Note: the PDK is modified. The flow below ran on IHP SG13G2 with a modified .lib file, in which the cells' delays, pin capacitances and power were randomly rescaled. The results are therefore not those of the original IHP SG13G2. The other PDK files (.lef, .gds, wire RC) are unchanged.

$ cat src/rtl/riscv_branch_unit.sv
// riscv_branch_unit: RV64 branch resolution with a direct-mapped 2-bit BHT.
// Optional perf counters are compiled in with RISCV_BRU_PERF_EN.
module riscv_branch_unit #(
  parameter int XLEN      = 64,
  parameter int BHT_DEPTH = 64
) (
  input  logic            i_riscv_core_clk,
  input  logic            i_riscv_core_rst,
  input  logic [XLEN-1:0] i_riscv_bru_fetch_pc,
  output logic            o_riscv_bru_pred_taken,
  input  logic            i_riscv_bru_valid,
  input  logic            i_riscv_bru_stall,
  input  logic [3:0]      i_riscv_bru_cond,
  input  logic [XLEN-1:0] i_riscv_bru_rs1data,
  input  logic [XLEN-1:0] i_riscv_bru_rs2data,
  input  logic [XLEN-1:0] i_riscv_bru_pc,
  input  logic            i_riscv_bru_pred_taken,
  output logic            o_riscv_bru_res_valid,
  output logic            o_riscv_bru_taken,
  output logic            o_riscv_bru_mispredict
`ifdef RISCV_BRU_PERF_EN
  ,
  output logic [31:0]     o_riscv_bru_br_count,
  output logic [31:0]     o_riscv_bru_miss_count
`endif
);

  localparam int IDX_W = $clog2(BHT_DEPTH);

  logic [1:0]       bht_q [BHT_DEPTH];
  logic             res_valid_q;
  logic             taken_q;
  logic             mispred_q;

  logic [IDX_W-1:0] fetch_idx;
  logic [IDX_W-1:0] res_idx;
  logic             eq;
  logic             lt;
  logic             ltu;
  logic             f3_ok;
  logic             dir;
  logic             acc;
  logic             mispred_d;
  logic [1:0]       ctr_cur;
  logic [1:0]       ctr_d;
  logic             unused_pc;

  assign fetch_idx = i_riscv_bru_fetch_pc[IDX_W+1:2];
  assign res_idx   = i_riscv_bru_pc[IDX_W+1:2];

  assign unused_pc = ^{i_riscv_bru_fetch_pc[XLEN-1:IDX_W+2],
                       i_riscv_bru_fetch_pc[1:0],
                       i_riscv_bru_pc[XLEN-1:IDX_W+2],
                       i_riscv_bru_pc[1:0]};

  // Lookup reads the registered table: no bypass from a same-cycle write.
  assign o_riscv_bru_pred_taken = bht_q[fetch_idx][1];

  assign eq  = i_riscv_bru_rs1data == i_riscv_bru_rs2data;
  assign lt  = $signed(i_riscv_bru_rs1data) < $signed(i_riscv_bru_rs2data);
  assign ltu = i_riscv_bru_rs1data < i_riscv_bru_rs2data;

  always_comb begin
    f3_ok = 1'b1;
    dir   = 1'b0;
    case (i_riscv_bru_cond[2:0])
      3'b000:  dir = eq;
      3'b001:  dir = ~eq;
      3'b100:  dir = lt;
      3'b101:  dir = ~lt;
      3'b110:  dir = ltu;
      3'b111:  dir = ~ltu;
      default: f3_ok = 1'b0;
    endcase
  end

  assign acc = i_riscv_bru_valid & ~i_riscv_bru_stall
             & i_riscv_bru_cond[3] & f3_ok
             & ~i_riscv_core_rst;

  assign mispred_d = acc & (dir != i_riscv_bru_pred_taken);

  assign ctr_cur = bht_q[res_idx];

  always_comb begin
    ctr_d = ctr_cur;
    if (dir) begin
      if (ctr_cur != 2'b11) ctr_d = ctr_cur + 2'd1;
    end else begin
      if (ctr_cur != 2'b00) ctr_d = ctr_cur - 2'd1;
    end
  end

  always_ff @(posedge i_riscv_core_clk) begin
    if (i_riscv_core_rst) begin
      for (int i = 0; i < BHT_DEPTH; i++) bht_q[i] <= 2'b01;
      res_valid_q <= 1'b0;
      taken_q     <= 1'b0;
      mispred_q   <= 1'b0;
    end else begin
      res_valid_q <= acc;
      mispred_q   <= mispred_d;
      if (acc) begin
        taken_q        <= dir;
        bht_q[res_idx] <= ctr_d;
      end
    end
  end

  assign o_riscv_bru_res_valid  = res_valid_q;
  assign o_riscv_bru_taken      = taken_q;
  assign o_riscv_bru_mispredict = mispred_q;

`ifdef RISCV_BRU_PERF_EN
  logic [31:0] br_cnt_q;
  logic [31:0] br_cnt_d;
  logic [31:0] miss_cnt_q;
  logic [31:0] miss_cnt_d;

  always_comb begin
    br_cnt_d   = br_cnt_q;
    miss_cnt_d = miss_cnt_q;
    if (acc && br_cnt_q != 32'hFFFF_FFFF)
      br_cnt_d = br_cnt_q + 32'd1;
    if (mispred_d && miss_cnt_q != 32'hFFFF_FFFF)
      miss_cnt_d = miss_cnt_q + 32'd1;
  end

  always_ff @(posedge i_riscv_core_clk) begin
    if (i_riscv_core_rst) begin
      br_cnt_q   <= 32'd0;
      miss_cnt_q <= 32'd0;
    end else begin
      br_cnt_q   <= br_cnt_d;
      miss_cnt_q <= miss_cnt_d;
    end
  end

  assign o_riscv_bru_br_count   = br_cnt_q;
  assign o_riscv_bru_miss_count = miss_cnt_q;
`endif

endmodule

$ cat config.mk
export PLATFORM = ihp-sg13g2
export DESIGN_NAME = riscv_branch_unit
export DESIGN_NICKNAME = d
export VERILOG_FILES = /design/src/rtl/riscv_branch_unit.sv
export SDC_FILE = /design/constraint.sdc
export NUM_CORES = 1
export LEC_CHECK = 0
export BUFFER_PORTS_ARGS = -buffer_cell sg13g2_buf_2
export CORE_MARGIN = 20
export CORE_UTILIZATION = 40
export DETAILED_ROUTE_END_ITERATION = 6
export GPL_TIMING_DRIVEN = 0
export LIB_FILES = /design/modified/sg13g2_stdcell_typ_1p20V_25C.lib
export PLACE_DENSITY = 0.68
export SKIP_CTS_REPAIR_TIMING = 1
export SYNTH_ARGS = -nofsm -noshare
export SYNTH_HDL_FRONTEND = slang
export SYNTH_SLANG_ARGS = --single-unit
$ cat constraint.sdc
create_clock -name i_riscv_core_clk -period 1.3 [get_ports i_riscv_core_clk]
set_clock_uncertainty 0.15 [all_clocks]
set_input_delay 0.065 -clock i_riscv_core_clk [delete_from_list [all_inputs] [get_ports i_riscv_core_clk]]
set_output_delay 0.065 -clock i_riscv_core_clk [all_outputs]
set_load 0.05 [all_outputs]
$ cat ihp-sg13g2_excerpts/config.mk
# From ihp-sg13g2/config.mk (excerpt)
# The design's config.mk overrides what is set with ?=.
export DONT_USE_CELLS += \
sg13g2_lgcp_1 \
sg13g2_sighold \
sg13g2_slgcp_1 \
sg13g2_dfrbp_2
export CORE_MARGIN ?= 17.5
export PLACE_DENSITY ?= 0.65
export MIN_ROUTING_LAYER    ?= Metal2
export MAX_ROUTING_LAYER    ?= Metal5
$ cat ihp-sg13g2_excerpts/tech.lef
# From ihp-sg13g2/lef/sg13g2_tech.lef (excerpt)
LAYER Metal2
  TYPE ROUTING ;
  DIRECTION VERTICAL ;
  PITCH 0.48 ;
  WIDTH 0.20 ;
END Metal2
LAYER Metal3
  TYPE ROUTING ;
  DIRECTION HORIZONTAL ;
  PITCH 0.42 ;
  WIDTH 0.20 ;
END Metal3
LAYER Metal4
  TYPE ROUTING ;
  DIRECTION VERTICAL ;
  PITCH 0.48 ;
  WIDTH 0.20 ;
END Metal4
LAYER Metal5
  TYPE ROUTING ;
  DIRECTION HORIZONTAL ;
  PITCH 0.42 ;
  WIDTH 0.20 ;
END Metal5
# From ihp-sg13g2/lef/sg13g2_stdcell.lef (excerpt)
SITE CoreSite
  CLASS CORE ;
  SIZE 0.48 BY 3.78 ;
END CoreSite
$ cat ihp-sg13g2_excerpts/setRC.tcl
# From ihp-sg13g2/setRC.tcl (excerpt)
# Resistance in kohm and capacitance in pF, per um of wire. Final timing uses extracted values instead.
set_layer_rc -layer Metal2 -resistance 2.53519E-03 -capacitance 1.69121E-04
set_layer_rc -layer Metal3 -resistance 1.54329E-03 -capacitance 1.82832E-04
set_layer_rc -layer Metal4 -resistance 6.31424E-04 -capacitance 1.66454E-04
set_layer_rc -layer Metal5 -resistance 6.84051E-04 -capacitance 8.57431E-05
set_wire_rc -signal -resistance 2.07259E-03 -capacitance 1.73072E-04
set_wire_rc -clock -resistance 2.48603E-03 -capacitance 1.44812E-04
$ cat ihp-sg13g2_excerpts/modified/cells.lib
/* modified .lib: these are not the original PDK's values */
/* An excerpt, not the whole library; the values are the modified ones that the flow read. It holds,
   for a selection of cell families, the type with the most total area after synthesis of the first
   run. It also covers part of the worst setup path after layout of the first run. Delay tables are
   given for some arcs of that path, cut to the rows and columns near its slews and loads. Of an
   arc's conditions, only those that set its delay on the path are kept. The other tables are
   samples, cut to their first index points. Other cells, attributes and tables are omitted. */
/* /design/modified/sg13g2_stdcell_typ_1p20V_25C.lib (modified) */
library (sg13g2_stdcell_typ_1p20V_25C) {
  delay_model : table_lookup;
  capacitive_load_unit (1,pf);
  leakage_power_unit : "1pW";
  time_unit : "1ns";
  voltage_unit : "1V";
  nom_voltage : 1.2;
  power_lut_template (POWER_7x7ds1) {
    variable_1 : input_transition_time;
    variable_2 : total_output_net_capacitance;
  }
  lu_table_template (TIMING_DELAY_7x7ds1) {
    variable_1 : input_net_transition;
    variable_2 : total_output_net_capacitance;
  }
  power_lut_template (passive_POWER_7x1ds1) {
    variable_1 : input_transition_time;
  }
  cell (sg13g2_a21oi_2) {
    area : 14.5152;
    cell_leakage_power : 86.9995;
    pin (Y) {
      direction : "output";
      function : "!((A1*A2)+B1)";
      max_capacitance : 0.6;
    }
    pin (A1) {
      direction : "input";
      capacitance : 0.00517361;
    }
    pin (A2) {
      direction : "input";
      capacitance : 0.00541145;
    }
    pin (B1) {
      direction : "input";
      capacitance : 0.0050197;
    }
  }
  cell (sg13g2_a22oi_1) {
    area : 10.8486;
    pin (Y) {
      direction : "output";
      function : "!((A1*A2)+(B1*B2))";
      max_capacitance : 0.3;
      timing () {
        related_pin : "B2";
        timing_sense : negative_unate;
        timing_type : combinational;
        when : "(A1 * !A2)";
        cell_rise (TIMING_DELAY_7x7ds1) {
          index_1 ("0.0186, 0.0966, 0.174, 0.3294");
          index_2 ("0.001, 0.0234");
          values ( \
            "0.0322587, 0.119653", \
            "0.0506341, 0.142991", \
            "0.0623041, 0.165244", \
            "0.0780707, 0.20477" \
          );
        }
      }
    }
    pin (A1) {
      direction : "input";
      capacitance : 0.00276221;
    }
    pin (A2) {
      direction : "input";
      capacitance : 0.00275516;
    }
    pin (B1) {
      direction : "input";
      capacitance : 0.0027037;
    }
    pin (B2) {
      direction : "input";
      capacitance : 0.0026837;
    }
  }
  cell (sg13g2_and2_1) {
    area : 9.072;
    cell_leakage_power : 83.9421;
    pin (X) {
      direction : "output";
      function : "(A*B)";
      max_capacitance : 0.3;
      timing () {
        related_pin : "A";
        timing_sense : positive_unate;
        timing_type : combinational;
        cell_rise (TIMING_DELAY_7x7ds1) {
          index_1 ("0.0186, 0.0966");
          index_2 ("0.001, 0.0234");
          values ( \
            "0.0391155, 0.0796984", \
            "0.0581074, 0.0992645" \
          );
        }
      }
    }
    pin (A) {
      direction : "input";
      capacitance : 0.00231373;
    }
    pin (B) {
      direction : "input";
      capacitance : 0.00230787;
    }
  }
  cell (sg13g2_buf_16) {
    area : 45.36;
    cell_leakage_power : 1052.9;
    pin (X) {
      direction : "output";
      function : "A";
      max_capacitance : 4.8;
      timing () {
        related_pin : "A";
        timing_sense : positive_unate;
        timing_type : combinational;
        cell_fall (TIMING_DELAY_7x7ds1) {
          index_1 ("0.0186, 0.0966, 0.174");
          index_2 ("0.001, 0.3744");
          values ( \
            "0.0549169, 0.112717", \
            "0.0871366, 0.146063", \
            "0.108529, 0.169232" \
          );
        }
      }
    }
    pin (A) {
      direction : "input";
      capacitance : 0.0119349;
    }
  }
  cell (sg13g2_dfrbpq_1) {
    area : 48.9888;
    cell_leakage_power : 326.73;
    pin (Q) {
      direction : "output";
      function : "IQ";
      max_capacitance : 0.3;
      timing () {
        related_pin : "CLK";
        timing_sense : non_unate;
        timing_type : rising_edge;
        cell_rise (TIMING_DELAY_7x7ds1) {
          index_1 ("0.0186, 0.0966, 0.174");
          index_2 ("0.001, 0.0234, 0.039");
          values ( \
            "0.112545, 0.15952, 0.190708", \
            "0.139596, 0.186985, 0.218256", \
            "0.158077, 0.20538, 0.236643" \
          );
        }
      }
    }
    pin (CLK) {
      direction : "input";
      capacitance : 0.00246502;
      internal_power () {
        rise_power (passive_POWER_7x1ds1) {
          index_1 ("0.0186, 0.0966, 0.174");
          values ( \
            "0.0199947, 0.0192955, 0.0193433" \
          );
        }
      }
    }
    pin (D) {
      direction : "input";
      capacitance : 0.00126346;
    }
    pin (RESET_B) {
      direction : "input";
      capacitance : 0.00452713;
    }
    ff (IQ,IQN) {
      clear : "RESET_B'";
      clocked_on : "CLK";
      next_state : "D";
    }
  }
  cell (sg13g2_inv_1) {
    area : 5.4432;
    cell_leakage_power : 39.062;
    pin (Y) {
      direction : "output";
      function : "!(A)";
      max_capacitance : 0.3;
      timing () {
        related_pin : "A";
        timing_sense : negative_unate;
        timing_type : combinational;
        cell_rise (TIMING_DELAY_7x7ds1) {
          index_1 ("0.0186, 0.0966");
          index_2 ("0.001, 0.0234");
          values ( \
            "0.0152179, 0.0628237", \
            "0.0294767, 0.0942605" \
          );
        }
      }
    }
    pin (A) {
      direction : "input";
      capacitance : 0.00229396;
    }
  }
  cell (sg13g2_mux2_1) {
    area : 18.144;
    cell_leakage_power : 98.5356;
    pin (X) {
      direction : "output";
      function : "(!S*A0)+(S*A1)";
      max_capacitance : 0.3;
      timing () {
        related_pin : "A1";
        timing_sense : positive_unate;
        timing_type : combinational;
        cell_fall (TIMING_DELAY_7x7ds1) {
          index_1 ("0.0186, 0.0966");
          index_2 ("0.001, 0.0234");
          values ( \
            "0.0727451, 0.128826", \
            "0.0965063, 0.153328" \
          );
        }
      }
      internal_power () {
        related_pin : "S";
        rise_power (POWER_7x7ds1) {
          index_1 ("0.0186, 0.0966, 0.174");
          index_2 ("0.001, 0.0234");
          values ( \
            "0.008986, 0.0093628", \
            "0.00889558, 0.00925326", \
            "0.00886469, 0.00915228" \
          );
        }
      }
    }
    pin (A0) {
      direction : "input";
      capacitance : 0.002002;
    }
    pin (A1) {
      direction : "input";
      capacitance : 0.00207692;
    }
    pin (S) {
      direction : "input";
      capacitance : 0.00363622;
    }
  }
  cell (sg13g2_nand2b_1) {
    area : 9.072;
    cell_leakage_power : 69.4537;
    pin (Y) {
      direction : "output";
      function : "!(!A_N*B)";
      max_capacitance : 0.3;
    }
    pin (A_N) {
      direction : "input";
      capacitance : 0.00217491;
    }
    pin (B) {
      direction : "input";
      capacitance : 0.00293461;
    }
  }
  cell (sg13g2_nand4_1) {
    area : 10.8864;
    pin (Y) {
      direction : "output";
      function : "!(A*B*C*D)";
      max_capacitance : 0.3;
      timing () {
        related_pin : "B";
        timing_sense : negative_unate;
        timing_type : combinational;
        cell_fall (TIMING_DELAY_7x7ds1) {
          index_1 ("0.0186, 0.0966");
          index_2 ("0.001, 0.0234");
          values ( \
            "0.0484318, 0.169455", \
            "0.0660311, 0.191233" \
          );
        }
      }
    }
    pin (A) {
      direction : "input";
      capacitance : 0.0027849;
    }
    pin (B) {
      direction : "input";
      capacitance : 0.00292003;
    }
    pin (C) {
      direction : "input";
      capacitance : 0.0029382;
    }
    pin (D) {
      direction : "input";
      capacitance : 0.00290936;
    }
  }
  cell (sg13g2_nor2_2) {
    area : 10.8864;
    pin (Y) {
      direction : "output";
      function : "!(A+B)";
      max_capacitance : 0.3;
      timing () {
        related_pin : "A";
        timing_sense : negative_unate;
        timing_type : combinational;
        cell_fall (TIMING_DELAY_7x7ds1) {
          index_1 ("0.0186, 0.0966");
          index_2 ("0.039, 0.0648, 0.108");
          values ( \
            "0.0417184, 0.0592816, 0.0885427", \
            "0.0693509, 0.0888325, 0.119028" \
          );
        }
      }
    }
    pin (A) {
      direction : "input";
      capacitance : 0.00412036;
    }
    pin (B) {
      direction : "input";
      capacitance : 0.00397907;
    }
  }
  cell (sg13g2_nor2b_1) {
    area : 9.072;
    cell_leakage_power : 66.4316;
    pin (Y) {
      direction : "output";
      function : "!(A+!B_N)";
      max_capacitance : 0.3;
      internal_power () {
        related_pin : "B_N";
        rise_power (POWER_7x7ds1) {
          index_1 ("0.0186, 0.0966");
          index_2 ("0.001, 0.0234");
          values ( \
            "0.00812046, 0.00843175", \
            "0.00793504, 0.00833349" \
          );
        }
      }
    }
    pin (A) {
      direction : "input";
      capacitance : 0.00207567;
    }
    pin (B_N) {
      direction : "input";
      capacitance : 0.00160881;
    }
  }
  cell (sg13g2_o21ai_1) {
    area : 9.072;
    cell_leakage_power : 82.316;
    pin (Y) {
      direction : "output";
      function : "!((A1+A2)*B1)";
      max_capacitance : 0.3;
      timing () {
        related_pin : "A1";
        timing_sense : negative_unate;
        timing_type : combinational;
        cell_rise (TIMING_DELAY_7x7ds1) {
          index_1 ("0.0186, 0.0966");
          index_2 ("0.001, 0.0234, 0.039");
          values ( \
            "0.0387681, 0.129704, 0.191971", \
            "0.055302, 0.148499, 0.21093" \
          );
        }
      }
    }
    pin (A1) {
      direction : "input";
      capacitance : 0.00229265;
    }
    pin (A2) {
      direction : "input";
      capacitance : 0.00227161;
    }
    pin (B1) {
      direction : "input";
      capacitance : 0.00218255;
    }
  }
  cell (sg13g2_or4_1) {
    area : 14.5152;
    cell_leakage_power : 49.6436;
    pin (X) {
      direction : "output";
      function : "(A+B+C+D)";
      max_capacitance : 0.3;
      timing () {
        related_pin : "A";
        timing_sense : positive_unate;
        timing_type : combinational;
        cell_rise (TIMING_DELAY_7x7ds1) {
          index_1 ("0.0186, 0.0966, 0.174");
          index_2 ("0.001, 0.0234");
          values ( \
            "0.0452585, 0.091918", \
            "0.0741221, 0.120679", \
            "0.0940673, 0.141452" \
          );
        }
      }
    }
    pin (A) {
      direction : "input";
      capacitance : 0.0020444;
    }
    pin (B) {
      direction : "input";
      capacitance : 0.00197275;
    }
    pin (C) {
      direction : "input";
      capacitance : 0.00194687;
    }
    pin (D) {
      direction : "input";
      capacitance : 0.00188201;
    }
  }
  cell (sg13g2_tiehi) {
    area : 7.2576;
    cell_leakage_power : 37.743;
    pin (L_HI) {
      direction : "output";
      function : "1";
    }
  }
  cell (sg13g2_xor2_1) {
    area : 14.5152;
    cell_leakage_power : 155.246;
    pin (X) {
      direction : "output";
      function : "(A^B)";
      max_capacitance : 0.3;
      timing () {
        related_pin : "A";
        timing_sense : non_unate;
        timing_type : combinational;
        cell_rise (TIMING_DELAY_7x7ds1) {
          index_1 ("0.0186, 0.0966, 0.174");
          index_2 ("0.001, 0.0234");
          values ( \
            "0.0399338, 0.129654", \
            "0.0593909, 0.152162", \
            "0.071298, 0.171108" \
          );
        }
      }
    }
    pin (A) {
      direction : "input";
      capacitance : 0.00476857;
    }
    pin (B) {
      direction : "input";
      capacitance : 0.00426256;
    }
  }
}
# results with the modified .lib
### Word level (Yosys, flattened, before mapping)

Memory sizes are Yosys's and may differ from the RTL's.
Cells that the tools add are included.

* flip-flop bits (word level): 3
* bits in writable memories: 128
* bits of input ports: 265
* output and inout port bits: 4
* word-level logic and storage cells: 43
* memories: 1

* $add $sub $neg: 2
* order comparisons: 2
* equal/unequal tests: 8
* multiplexer cells: 13
* bitwise operators: 10
* reductions and logical operators: 4

Memories
* bht_q: words 64, bits a word 2, read ports 2, clocked after memory_dff 0, write ports 64, line 30 `logic [1:0] bht_q [BHT_DEPTH];`

Operators with widths (number)
* $lt 64x64->1: 2
* $eq 64x64->1: 1
* $eq 3x3->1 const B: 4
* $mux 2: 4
* $mux 1: 7
* $mux 6: 1
* $pmux 1 s6: 1
* $reduce_or 6->1: 1
* $and 1x1->1: 5
* $not 1->1: 5
* $eq 3x1->1 const B: 1
* $logic_not 3->1: 1
* $add 2x1->2 const B: 1
* $ne 2x2->1 const B: 1
* $reduce_bool 2->1: 1
* $reduce_or 2->1: 1
* $sub 2x1->2 const B: 1
* $ne 1x1->1: 1

### Logic depth before layout (Yosys ltp)

Gate-level depths: netlist of the first run.

* depth in word-level cells: 10
* depth in mapped cells: 15
* mapped depth without buffers: 11

### Worst setup path after synthesis of the first run

OpenSTA, ideal clock, no wires.

* kind: input to register
* from: input i_riscv_bru_rs1data[62]
* to: memory bht_q[10][1]
* arrival: 1.146 ns
* data required time: 1.065 ns
* path slack: -0.081 ns
* stages on the path: 14
* buffers on the path: 3
* cell sequence: buf_8 > xnor2_1 > nand4_1 > or4_1 > nor4_2 > nand2_2 > or4_1 > nand3_1 > or3_2 > and4_2 > a21oi_2 > buf_16 > buf_16 > mux2_1

RTL lines
* from (decl): line 14 `input logic [XLEN-1:0] i_riscv_bru_rs1data,`
* to (decl): line 30

### Use of the excerpt's cells after synthesis of the first run

Cells by type
* dfrbpq_1: number 131, area 6417.5 um2
* mux2_1: number 64, area 1161.2 um2
* nor2b_1: number 107, area 970.7 um2
* a21oi_2: number 62, area 899.9 um2
* a22oi_1: number 79, area 857.0 um2
* buf_16: number 14, area 635.0 um2
* xor2_1: number 40, area 580.6 um2
* nand2b_1: number 59, area 535.2 um2
* nand4_1: number 43, area 468.1 um2
* o21ai_1: number 51, area 462.7 um2
* inv_1: number 55, area 299.4 um2
* and2_1: number 14, area 127.0 um2
* or4_1: number 6, area 87.1 um2
* tiehi: number 1, area 7.3 um2
* other types (27): number 446, area 4864.4 um2
* total: number 1172, area 18373.3 um2

### Worst setup path after layout of the first run, arc by arc

With extracted wires. A load is pins plus wire; the timer also models wire resistance, so a delay can differ from the table's value at that load.

* kind: input to register
* input arrival: 0.0650 ns

Arcs
* buf_1: timing arc A -> X, transitions fall -> fall, input wire delay 0.0000 ns, input slew 0.0001 ns, output load 0.0215 pF, cell delay 0.0826 ns, output arrival 0.1476 ns
* inv_1: timing arc A -> Y, transitions fall -> rise, input wire delay 0.0002 ns, input slew 0.0646 ns, output load 0.0192 pF, cell delay 0.0705 ns, output arrival 0.2183 ns
* nor2_2: timing arc A -> Y, transitions rise -> fall, input wire delay 0.0001 ns, input slew 0.0678 ns, output load 0.0590 pF, cell delay 0.0721 ns, output arrival 0.2905 ns
* buf_2: timing arc A -> X, transitions fall -> fall, input wire delay 0.0029 ns, input slew 0.0646 ns, output load 0.0295 pF, cell delay 0.1052 ns, output arrival 0.3985 ns
* buf_4: timing arc A -> X, transitions fall -> fall, input wire delay 0.0002 ns, input slew 0.0503 ns, output load 0.0784 pF, cell delay 0.1132 ns, output arrival 0.5119 ns
* a22oi_1: timing arc B1 -> Y, transitions fall -> rise, input wire delay 0.0022 ns, input slew 0.0652 ns, output load 0.0048 pF, cell delay 0.0648 ns, output arrival 0.5790 ns
* nand4_1: timing arc A -> Y, transitions rise -> fall, input wire delay 0.0000 ns, input slew 0.0556 ns, output load 0.0119 pF, cell delay 0.1074 ns, output arrival 0.6865 ns
* a22oi_1: timing arc B2 -> Y, transitions fall -> rise, input wire delay 0.0002 ns, input slew 0.1101 ns, output load 0.0108 pF, cell delay 0.0940 ns, output arrival 0.7807 ns
* and2_1: timing arc A -> X, transitions rise -> rise, input wire delay 0.0003 ns, input slew 0.0836 ns, output load 0.0065 pF, cell delay 0.0649 ns, output arrival 0.8459 ns
* nand4_1: timing arc B -> Y, transitions rise -> fall, input wire delay 0.0000 ns, input slew 0.0237 ns, output load 0.0144 pF, cell delay 0.1220 ns, output arrival 0.9679 ns
* nand2_1: timing arc A -> Y, transitions fall -> rise, input wire delay 0.0003 ns, input slew 0.1292 ns, output load 0.0059 pF, cell delay 0.0468 ns, output arrival 1.0151 ns
* a21oi_2: timing arc A2 -> Y, transitions rise -> fall, input wire delay 0.0000 ns, input slew 0.0360 ns, output load 0.0130 pF, cell delay 0.0481 ns, output arrival 1.0632 ns
* buf_16: timing arc A -> X, transitions fall -> fall, input wire delay 0.0001 ns, input slew 0.0374 ns, output load 0.0158 pF, cell delay 0.0650 ns, output arrival 1.1282 ns
* buf_1: timing arc A -> X, transitions fall -> fall, input wire delay 0.0002 ns, input slew 0.0171 ns, output load 0.0136 pF, cell delay 0.0722 ns, output arrival 1.2006 ns
* buf_16: timing arc A -> X, transitions fall -> fall, input wire delay 0.0002 ns, input slew 0.0439 ns, output load 0.0461 pF, cell delay 0.0719 ns, output arrival 1.2726 ns
* buf_16: timing arc A -> X, transitions fall -> fall, input wire delay 0.0025 ns, input slew 0.0219 ns, output load 0.0339 pF, cell delay 0.0613 ns, output arrival 1.3365 ns
* mux2_1: timing arc A1 -> X, transitions fall -> fall, input wire delay 0.0003 ns, input slew 0.0193 ns, output load 0.0045 pF, cell delay 0.0816 ns, output arrival 1.4184 ns

* arrival: 1.4184 ns
* data required time: 1.3396 ns
* path slack: -0.0789 ns

# results with the modified .lib
==> results of run 1 <==
[logic make-up (layout without fill, tap and decap cells)]
| family | Yosys count | in the layout |
|---|---|---|
| muxes | 85 | 85 |
| other | 1 | 131 |
| and+or+nand+nor | 504 | 504 |
| xor gates and xnor gates | 53 | 53 |
| buffers and inverters | 142 | 407 |
| AOI/OAI and AO/OA | 256 | 256 |
| DFF | 131 | 131 |
[through the flow]
stage | TNS [ns] | cells | utilization [%] | power [mW] | hold WS [ns]
floorplan | -0.8763 | 1302 | - | 10.76 | 0.009024
global placement | -56.06 | 1419 | 45.95 | 11.20 | 0.03863
detailed placement | -125.40 | 1462 | 46.65 | 11.32 | 0.03798
CTS | -92.71 | 1514 | 50.13 | 19.18 | -0.2226
global route | -16.31 | 1567 | 53.61 | 20.17 | 0.01676
finish | -5.496 | 1567 | 53.61 | 19.83 | 0.01023
[sequential cells by signal, indices dropped and copies added, names as in the netlist]
name / count
o_riscv_bru_taken: 1
o_riscv_bru_mispredict: 1
o_riscv_bru_res_valid: 1
bht_q: 128
[synthesized netlist by cell type]
cell           number
buf_16             14
nor3_2              2
inv_1              55
a21o_1              8
nand3b_1            7
dlygate4sd2_1       6
a21oi_2            62
nand2_1            52
dfrbpq_1          131
mux4_1             21
and3_1              3
nor3_1             80
nor2b_2             2
buf_4               5
a21oi_1            35
xor2_1             40
nor2b_1           107
or2_1               1
and4_2              2
and4_1              2
nand3_1            12
mux2_1             64
buf_8               5
a221oi_1           21
o21ai_1            51
and2_1             14
nor2_1             90
nand4_1            43
or4_1               6
a22oi_1            79
buf_1              53
nor4_2              7
nand2_2             1
nand2b_1           59
nor4_1             10
buf_2               3
nand2b_2            3
xnor2_1            13
tiehi               1
or3_2               1
inv_4               1
[tightest hold or removal path, stage by stage]
cell	delay (ns)
buf_2	0.05
inv_1	0.04
nand3b_1	0.07
nand4_1	0.06
buf_1	0.06
nand2_1	0.03
o21ai_1	0.02
[layout make-up]
type                       count  area share (%)
multi-input combinational    898           43.51
tie                          131           3.985
timing repair buffer         221           12.05
buffer                        78           5.764
inverter                      56           1.300
sequential                   131           26.90
clock buffer                  52           6.487
[metal layers]
layer | track usage (%) | share of wire (%) | wire length [microns] | up-vias
Metal4 | 0.2810 | 5.8 | 2785 | 17
Metal1 | - | - | - | 4974
Metal2 | 22.87 | 50 | 23960 | 4629
Metal5 | 0 | 0.25 | 122 | -
Metal3 | 15.55 | 44 | 21360 | 394
[power breakdown]
group | switching (mW) | internal, mW
clock | 1.31 | 6.60
combinational | 0.779 | 1.75
sequential | 0.00196 | 9.39
total | 2.09 | 17.7
[final timing paths]
path,start,to,slack [ns]
min,i_riscv_bru_cond[2],o_riscv_bru_taken,0.01
max reg2reg,bht_q[30][1],bht_q[14][1],0.02
max,i_riscv_bru_pc[4],bht_q[14][1],-0.08
min reg2reg,o_riscv_bru_taken,o_riscv_bru_taken,0.04
==> results.sh, run 1 <==
export IMPL_num_rows=55
export IMPL_wl_per_cell_microns=30.78
export IMPL_io_pin_count=269
export IMPL_cts_buffers=49
export IMPL_ys_ff_latch=131
export IMPL_clockRootBuffer="buf_8"
export IMPL_yosysWarnings=1
export IMPL_final_area_sq_mm=0.02386
export IMPL_htree_num_levels=5
export IMPL_multi_input_area_sq_mm=0.01038
export IMPL_cp_cell_sequence="buf_1 -> inv_1 -> nor2_2 -> buf_2 -> buf_4 -> a22oi_1 -> nand4_1 -> a22oi_1 -> and2_1 -> nand4_1 -> nand2_1 -> a21oi_2 -> buf_16 -> buf_1 -> buf_16 -> buf_16 -> mux2_1"
export IMPL_synth_top_area_share_pct=34.93
export IMPL_register_area_sq_mm=0.006418
export IMPL_die_width_microns=254.3
export IMPL_cp_slowest_cell="nand4_1"
export IMPL_synth_comb_area_leader="simple AND/OR/NAND/NOR gates"
export IMPL_cp_num_buf_inv=8
export IMPL_synth_simple_area_share_pct=25.25
export IMPL_die_y_microns=254.3
export IMPL_fin_crit_ns=1.379
export IMPL_power_density_mw_per_mm2=831.2
export IMPL_antenna_left=0
export IMPL_grt_first_pass_wirelength_microns=70110
export IMPL_fmaxAchievable_ghz=0.7252
export IMPL_rsz0062_at_grt="yes"
export IMPL_worstSetupPathType="input port to register"
export IMPL_status="finished, violations left"
export IMPL_drive_gt1_share_pct=21.57
export IMPL_routed_wl_microns=48230
export IMPL_grt_pass1_vias=9768
export IMPL_drtIter0Drc=748
export IMPL_synth_top_area_cell="dfrbpq_1"
export IMPL_hold_depth=7
export IMPL_vias=10014
export IMPL_setup_viol=116
export IMPL_cts_tree="done"
export IMPL_core_area_sq_mm=0.04451
export IMPL_yosysSeqAreaShare_pct=34.93
export IMPL_cp_top_family="buffers and inverters"
export IMPL_drc=0
export IMPL_drv_fanout=1
export IMPL_synth_avg_cell_area_sq_um=15.68
export IMPL_cp_num_cells=17
export IMPL_tap_cells=0
export IMPL_worstPathRequired_ns=1.34
export IMPL_violations="fanout limit, setup timing"
export IMPL_io_buffers=117
export IMPL_drv_cap=0
export IMPL_nFillCells=2469
export IMPL_tightest_slew_ns=0.3167
export IMPL_vdd_ir_drop_max_v=0.02594
export IMPL_synthCells=1172
export IMPL_insertedDiodeCount=0
export IMPL_nets=1831
export IMPL_cp_end_kind="register"
export IMPL_synth_compound_area_share_pct=16.02
export IMPL_netlist_area_sq_mm=0.01838
export IMPL_post_place_ws_ns=-1.114
export IMPL_arrival_ns=1.42
export IMPL_synth_xor_area_share_pct=4.187
export IMPL_post_dp_hpwl_microns=36600
export IMPL_finalHoldViolations=0
export IMPL_postPlaceCellArea_sq_mm=0.02076
export IMPL_grt_use_total_pct=9.481
export IMPL_gp_congestion=0.5597
export IMPL_cts_sink_count=131
export IMPL_mostFrequentLayoutCells="dfrbpq_1, tiehi, buf_2"
export IMPL_start_util_pct=41.29
export IMPL_clkLatencyLatePin_ns=0.28
export IMPL_hp_class="input port to register"
export IMPL_synth_cell_types=41
export IMPL_antenna_found_initial=0
export IMPL_critPathLaunchType="input port"
export IMPL_reg2reg_depth=12
export IMPL_vias_per_cell=6.391
export IMPL_syn_to_final_growth_pct=29.84
export IMPL_slew_limit_headroom_pct=87.37
export IMPL_slew_violations=0
export IMPL_final_period_utilization_pct=106.1
export IMPL_leakagePower_nw=952.7
export IMPL_max_stage_delay_ns=0.12
export IMPL_crit_fanout=8
export IMPL_setup_slack_ns=-0.07888
export IMPL_grt_max_degree=17
export IMPL_path_clk_slew_ns=0.02
export IMPL_crit_top_cell="buf_16"
export IMPL_firstDrtPassIters=5
export IMPL_die_area_sq_mm=0.06469
export IMPL_synth_area_leaders="dfrbpq_1, mux2_1, nor2b_1"
export IMPL_grt_overflow=0
export IMPL_muxShareOfSynthArea_pct=10.68
export IMPL_cts_buffer_depth=3
No activity file was read; power rests on OpenSTA's default activity.
==> run 2: changes to the inputs <==
Settings changed: ABC_AREA from default to 1, CORE_UTILIZATION 40 to 51, PLACE_DENSITY 0.68 to 0.83.
# results with the modified .lib
==> run 2 against run 1 <==
The run ends with hold timing, fanout limit, setup timing unresolved. Clock power fell by 0.5%. First-iteration DRC count shrank 4.5%. Die area fell by 18%. Final cell count increased by 16%. Highest routed layer unchanged. Critical path type unchanged. Area after synthesis grew 0.91%.
==> results.sh, run 2 <==
export IMPL_post_dp_hpwl_microns=38110
export IMPL_die_area_sq_mm=0.05321
export IMPL_rsz0062_at_grt="yes"
export IMPL_grt_pass1_vias=10623
export IMPL_yosysWarnings=1
export IMPL_cts_sink_count=131
export IMPL_synth_simple_area_share_pct=35.86
export IMPL_routed_wl_microns=49780
export IMPL_die_width_microns=230.7
export IMPL_final_period_utilization_pct=101.2
export IMPL_htree_num_levels=5
export IMPL_clockRootBuffer="buf_8"
export IMPL_synth_compound_area_share_pct=14.63
export IMPL_setup_slack_ns=-0.01623
export IMPL_grt_max_degree=17
export IMPL_synth_comb_area_leader="simple AND/OR/NAND/NOR gates"
export IMPL_crit_start="i_riscv_bru_pc[3]"
export IMPL_max_stage_delay_ns=0.13
export IMPL_postLayoutCoreUtil_pct=66.65
export IMPL_mostFrequentLayoutCells="inv_1, nor2_1, buf_2"
export IMPL_regMostFlops="bht_q"
export IMPL_crit_fanout=8
export IMPL_netlist_area_sq_mm=0.01854
export IMPL_final_common_cell="inv_1"
export IMPL_totalPowerFinal_mw=19.34
export IMPL_fmaxAchievable_ghz=0.7597
export IMPL_muxShareOfSynthArea_pct=0.4893
export IMPL_synth_area_leaders="dfrbpq_1, o21ai_1, nor2_1"
export IMPL_cts_buffers=49
export IMPL_cp_cell_sequence="buf_8 -> nand2b_2 -> nor2_2 -> buf_8 -> buf_8 -> buf_8 -> a22oi_1 -> nand4_1 -> o21ai_1 -> and4_1 -> nand4_1 -> buf_2 -> nor2b_1 -> nor3_2 -> buf_16 -> buf_16 -> buf_16 -> buf_16 -> nor3_2 -> nor2_2"
export IMPL_num_rows=49
export IMPL_firstDrtPassIters=5
export IMPL_final_area_sq_mm=0.02346
export IMPL_critPathLaunchType="input port"
export IMPL_synth_most_common_cell="inv_1"
export IMPL_slew_violations=0
export IMPL_fin_crit_ns=1.316
export IMPL_cts_buffer_depth=3
export IMPL_wl_per_cell_microns=27.50
export IMPL_worstSetupPathType="input port to register"
export IMPL_insertedDiodeCount=0
export IMPL_slew_limit_headroom_pct=86.93
export IMPL_cp_end_kind="register"
export IMPL_worstReg2RegStart="bht_q[4][0]"
export IMPL_arrival_ns=1.36
export IMPL_tap_cells=0
export IMPL_io_pin_count=269
export IMPL_hold_start="i_riscv_bru_pc[5]"
export IMPL_cp_slowest_cell="nand4_1"
export IMPL_drv_cap=0
export IMPL_synth_cell_types=37
export IMPL_ys_top_cells_by_count="inv_1, nor2_1, o21ai_1, dfrbpq_1, nor3_1"
export IMPL_syn_to_final_growth_pct=26.54
export IMPL_antenna_found_initial=0
export IMPL_hp_class="input port to register"
export IMPL_leakagePower_nw=594.1
export IMPL_nFillCells=1744
export IMPL_vias=11036
export IMPL_drv_fanout=1
export IMPL_power_density_mw_per_mm2=824.4
export IMPL_antenna_left=0
export IMPL_postPlaceCellArea_sq_mm=0.02117
export IMPL_register_area_sq_mm=0.006425
export IMPL_die_y_microns=230.7
export IMPL_tightest_slew_ns=0.3276
export IMPL_path_clk_slew_ns=0.02
export IMPL_cts_tree="done"
export IMPL_synth_ff_type="dfrbpq_1"
export IMPL_drc=0
export IMPL_setup_viol=22
export IMPL_synth_xor_area_share_pct=0.3131
export IMPL_status="finished, violations left"
export IMPL_yosysSeqAreaShare_pct=34.61
export IMPL_io_buffers=142
export IMPL_vdd_ir_drop_max_v=0.03597
export IMPL_largest_reg_flops=128
export IMPL_hold_slack_ns=-0.003530
export IMPL_synth_top_area_cell="dfrbpq_1"
export IMPL_gp_congestion=0.6051
export IMPL_ys_ff_latch=131
export IMPL_nets=2074
export IMPL_synth_avg_cell_area_sq_um=13.10
export IMPL_start_util_pct=52.67
export IMPL_grt_first_pass_wirelength_microns=73660
export IMPL_core_area_sq_mm=0.03521
export IMPL_synthCells=1416
export IMPL_drive_gt1_share_pct=23.09
export IMPL_finalHoldViolations=3
export IMPL_drtIter0Drc=714
export IMPL_multi_input_area_sq_mm=0.009515
export IMPL_grt_overflow=0
export IMPL_vias_per_cell=6.097
export IMPL_violations="hold timing, fanout limit, setup timing"
export IMPL_grt_use_total_pct=12.01
export IMPL_clkLatencyLatePin_ns=0.28
export IMPL_worstPathRequired_ns=1.34
export IMPL_synth_top_area_share_pct=34.61
-- run 2: kinds of logic after synthesis --
family          Yosys count
compound gates          283
xor+xnor                  4
buf+inv                 279
flops                   131
mux                       5
other cells               1
simple gates            713
-- run 2: power by group --
group	switching, mW	internal, mW
clock network	1.28	6.60
registers	0.00197	9.40
logic	0.712	1.36
total	1.99	17.4
-- run 2: final cells by class --
| type | count | area share, % |
|---|---|---|
| plain buffers | 68 | 6.109 |
| tie cells | 131 | 4.052 |
| flip-flops and latches | 131 | 27.38 |
| repair buffers | 213 | 10.37 |
| multi-input cells | 1005 | 40.55 |
| inverters | 210 | 4.941 |
| clock buffers | 52 | 6.596 |
-- run 2: worst paths after layout --
check	slack (ns)	to	depth (start not counted)
max	-0.02	bht_q[33][0]	20
min	-0.004	bht_q[39][1]	6
max reg2reg	0	bht_q[33][0]	14
min reg2reg	0.05	bht_q[49][1]	2
-- run 2: stage by stage --
| step | std cells | hold slack, ns | setup slack, ns | setup TNS [ns] |
|---|---|---|---|---|
| 2_1_floorplan | 1546 | -0.01629 | 0.1528 | 0 |
| 3_3_place_gp | 1688 | 0.03791 | -0.1820 | -17.04 |
| 3_5_place_dp | 1743 | 0.04239 | -0.9724 | -101.14 |
| 4_1_cts | 1795 | -0.2471 | -0.6853 | -62.51 |
| 5_1_grt | 1810 | 0.001041 | -0.06653 | -2.474 |
| 6_report | 1810 | -0.003530 | -0.01623 | -0.1048 |
-- run 2: metal layers --
layer,track usage [%],wire (microns),up-vias
Metal1,-,-,5462
Metal2,28.19,22560,4892
Metal4,1.953,5359,30
Metal3,19.08,21620,652
Metal5,0,240,-
-- run 2: critical path: cells and delay by family --
family	cells	cell delay (ns)
buffers and inverters	9	0.63
AND/OR/NAND/NOR	9	0.52
AO/OA/AOI/OAI	2	0.15
==> run 3: changes to the inputs <==
Settings changed: CORE_ASPECT_RATIO from default to 0.8, GPL_TIMING_DRIVEN 0 to default.
# results with the modified .lib
==> run 3 against run 2 <==
Utilization is 2.3 points lower. Maximum frequency up 3.3%. Cell area down 3.0%. Largest power group unchanged. Via count rose by 0.53%. Register-to-register slack better by 0.03 ns. Sequential power about the same. The flow finishes with violations (fanout limit). Worst hold slack better by 0.020 ns.
==> results.sh, run 3 (synthesized netlist as in run 2, its figures left out) <==
export IMPL_fmaxAchievable_ghz=0.7850
export IMPL_finalHoldViolations=0
export IMPL_path_clk_slew_ns=0.02
export IMPL_io_pin_count=269
export IMPL_vdd_ir_drop_max_v=0.01722
export IMPL_grt_first_pass_wirelength_microns=72730
export IMPL_hp_class="input port to register"
export IMPL_setup_viol=0
export IMPL_r2r_slack_ns=0.03
export IMPL_rsz0062_at_grt="yes"
export IMPL_io_buffers=152
export IMPL_drive_gt1_share_pct=21.28
export IMPL_cts_buffer_depth=3
export IMPL_drtIter0Drc=676
export IMPL_firstDrtPassIters=5
export IMPL_slew_limit_headroom_pct=89.53
export IMPL_drv_fanout=1
export IMPL_final_area_sq_mm=0.02276
export IMPL_reg2reg_depth=13
export IMPL_fin_crit_ns=1.274
export IMPL_final_common_cell="inv_1"
export IMPL_hold_start="i_riscv_bru_pc[6]"
export IMPL_arrival_ns=1.31
export IMPL_insertedDiodeCount=0
export IMPL_start_util_pct=52.43
export IMPL_cts_buffers=49
export IMPL_worstPathRequired_ns=1.33
export IMPL_die_area_sq_mm=0.05331
export IMPL_hold_depth=6
export IMPL_mostFrequentLayoutCells="inv_1, buf_2, nor2_1"
export IMPL_gp_congestion=0.5590
export IMPL_crit_fanout=8
export IMPL_grt_max_degree=17
export IMPL_grt_overflow=0
export IMPL_hold_slack_ns=0.01633
export IMPL_core_area_sq_mm=0.03537
export IMPL_holdPathEnd="bht_q[44][0]"
export IMPL_postLayoutCoreUtil_pct=64.35
export IMPL_leakagePower_nw=594.7
export IMPL_slew_violations=0
export IMPL_vias=11094
export IMPL_drv_cap=0
export IMPL_post_dp_hpwl_microns=37430
export IMPL_die_y_microns=210.6
export IMPL_routed_wl_microns=47460
export IMPL_final_period_utilization_pct=97.99
export IMPL_syn_to_final_growth_pct=22.73
export IMPL_setup_slack_ns=0.02618
export IMPL_vias_per_cell=5.873
export IMPL_grt_use_total_pct=11.56
export IMPL_drc=0
export IMPL_largest_reg_flops=128
export IMPL_tightest_slew_ns=0.2626
export IMPL_num_rows=44
export IMPL_antenna_left=0
export IMPL_cts_sink_count=131
export IMPL_cts_tree="done"
export IMPL_worstReg2RegStart="bht_q[31][0]"
export IMPL_violations="fanout limit"
export IMPL_antenna_found_initial=0
export IMPL_cp_end_kind="register"
export IMPL_die_width_microns=253.2
export IMPL_regMostFlops="bht_q"
export IMPL_tap_cells=0
export IMPL_status="finished, violations left"
export IMPL_r2r_end="bht_q[24][1]"
export IMPL_postPlaceCellArea_sq_mm=0.02091
export IMPL_worstSetupPathType="register to register"
export IMPL_grt_pass1_vias=10750
export IMPL_wl_per_cell_microns=25.13
export IMPL_clockRootBuffer="buf_8"
export IMPL_power_density_mw_per_mm2=827.3
export IMPL_setup_tns_ns=0
export IMPL_critPathLaunchType="register"
export IMPL_post_place_ws_ns=-0.1928
export IMPL_nets=2153
export IMPL_htree_num_levels=5
export IMPL_clkLatencyLatePin_ns=0.27
==> run 3: area by class of cell <==
class,instances,area (sq um)
clock buffers,52,1548
flip-flops and latches,131,6418
repair buffers,360,3172
tie cells,131,950.7
inverters,210,1159
fillers,1855,12610
multi-input cells,1005,9511
==> run 3: worst max-delay path, cell delays in order, from the launching register on <==
cell and delay [ns]:
dfrbpq_1 0.13, a22oi_1 0.05, nand3_1 0.07, o21ai_1 0.10, and4_1 0.10, nand4_1 0.05
buf_2 0.09, buf_1 0.06, nor2_1 0.03, nor3_1 0.02, nor2b_2 0.06, buf_4 0.11
buf_4 0.10, o21ai_1 0.04
==> run 3: how the worst max path moves through the flow <==
stage | startpoint | endpoint | slack (ns) | cells past startpoint
after floorplan | i_riscv_bru_pc[4] | bht_q[0][0] | 0.15 | 16
after global placement | i_riscv_bru_pc[2] | bht_q[26][0] | -0.16 | 16
after detailed placement | i_riscv_bru_pc[2] | bht_q[24][1] | -0.19 | 16
after CTS | bht_q[31][0] | bht_q[24][1] | 0.006 | 11
after global routing | bht_q[31][0] | bht_q[24][1] | -0.03 | 13
final | bht_q[31][0] | bht_q[24][1] | 0.03 | 13
==> run 3: power breakdown <==
| part | switching, mW | internal (mW) |
|---|---|---|
| clock network | 1.31 | 6.60 |
| registers | 0.00236 | 9.39 |
| logic | 0.662 | 0.857 |
==> run 3: stage by stage <==
| step | power [mW] | cells |
|---|---|---|
| 3_3_place_gp | 10.79 | 1823 |
| 6_report | 18.83 | 1889 |
| 3_5_place_dp | 10.83 | 1823 |
| 2_1_floorplan | 10.63 | 1546 |
| 5_1_grt | 19.14 | 1889 |
| 4_1_cts | 18.68 | 1875 |
==> run 3: routing by layer <==
metal   vias up  GRT usage (%)  routed length (microns)
Metal1     5593              -                        -
Metal2     4942          28.52                    23540
Metal3      545          18.49                    20730
Metal4       14         0.3103                     3093
Metal5        -       0.006438                      103
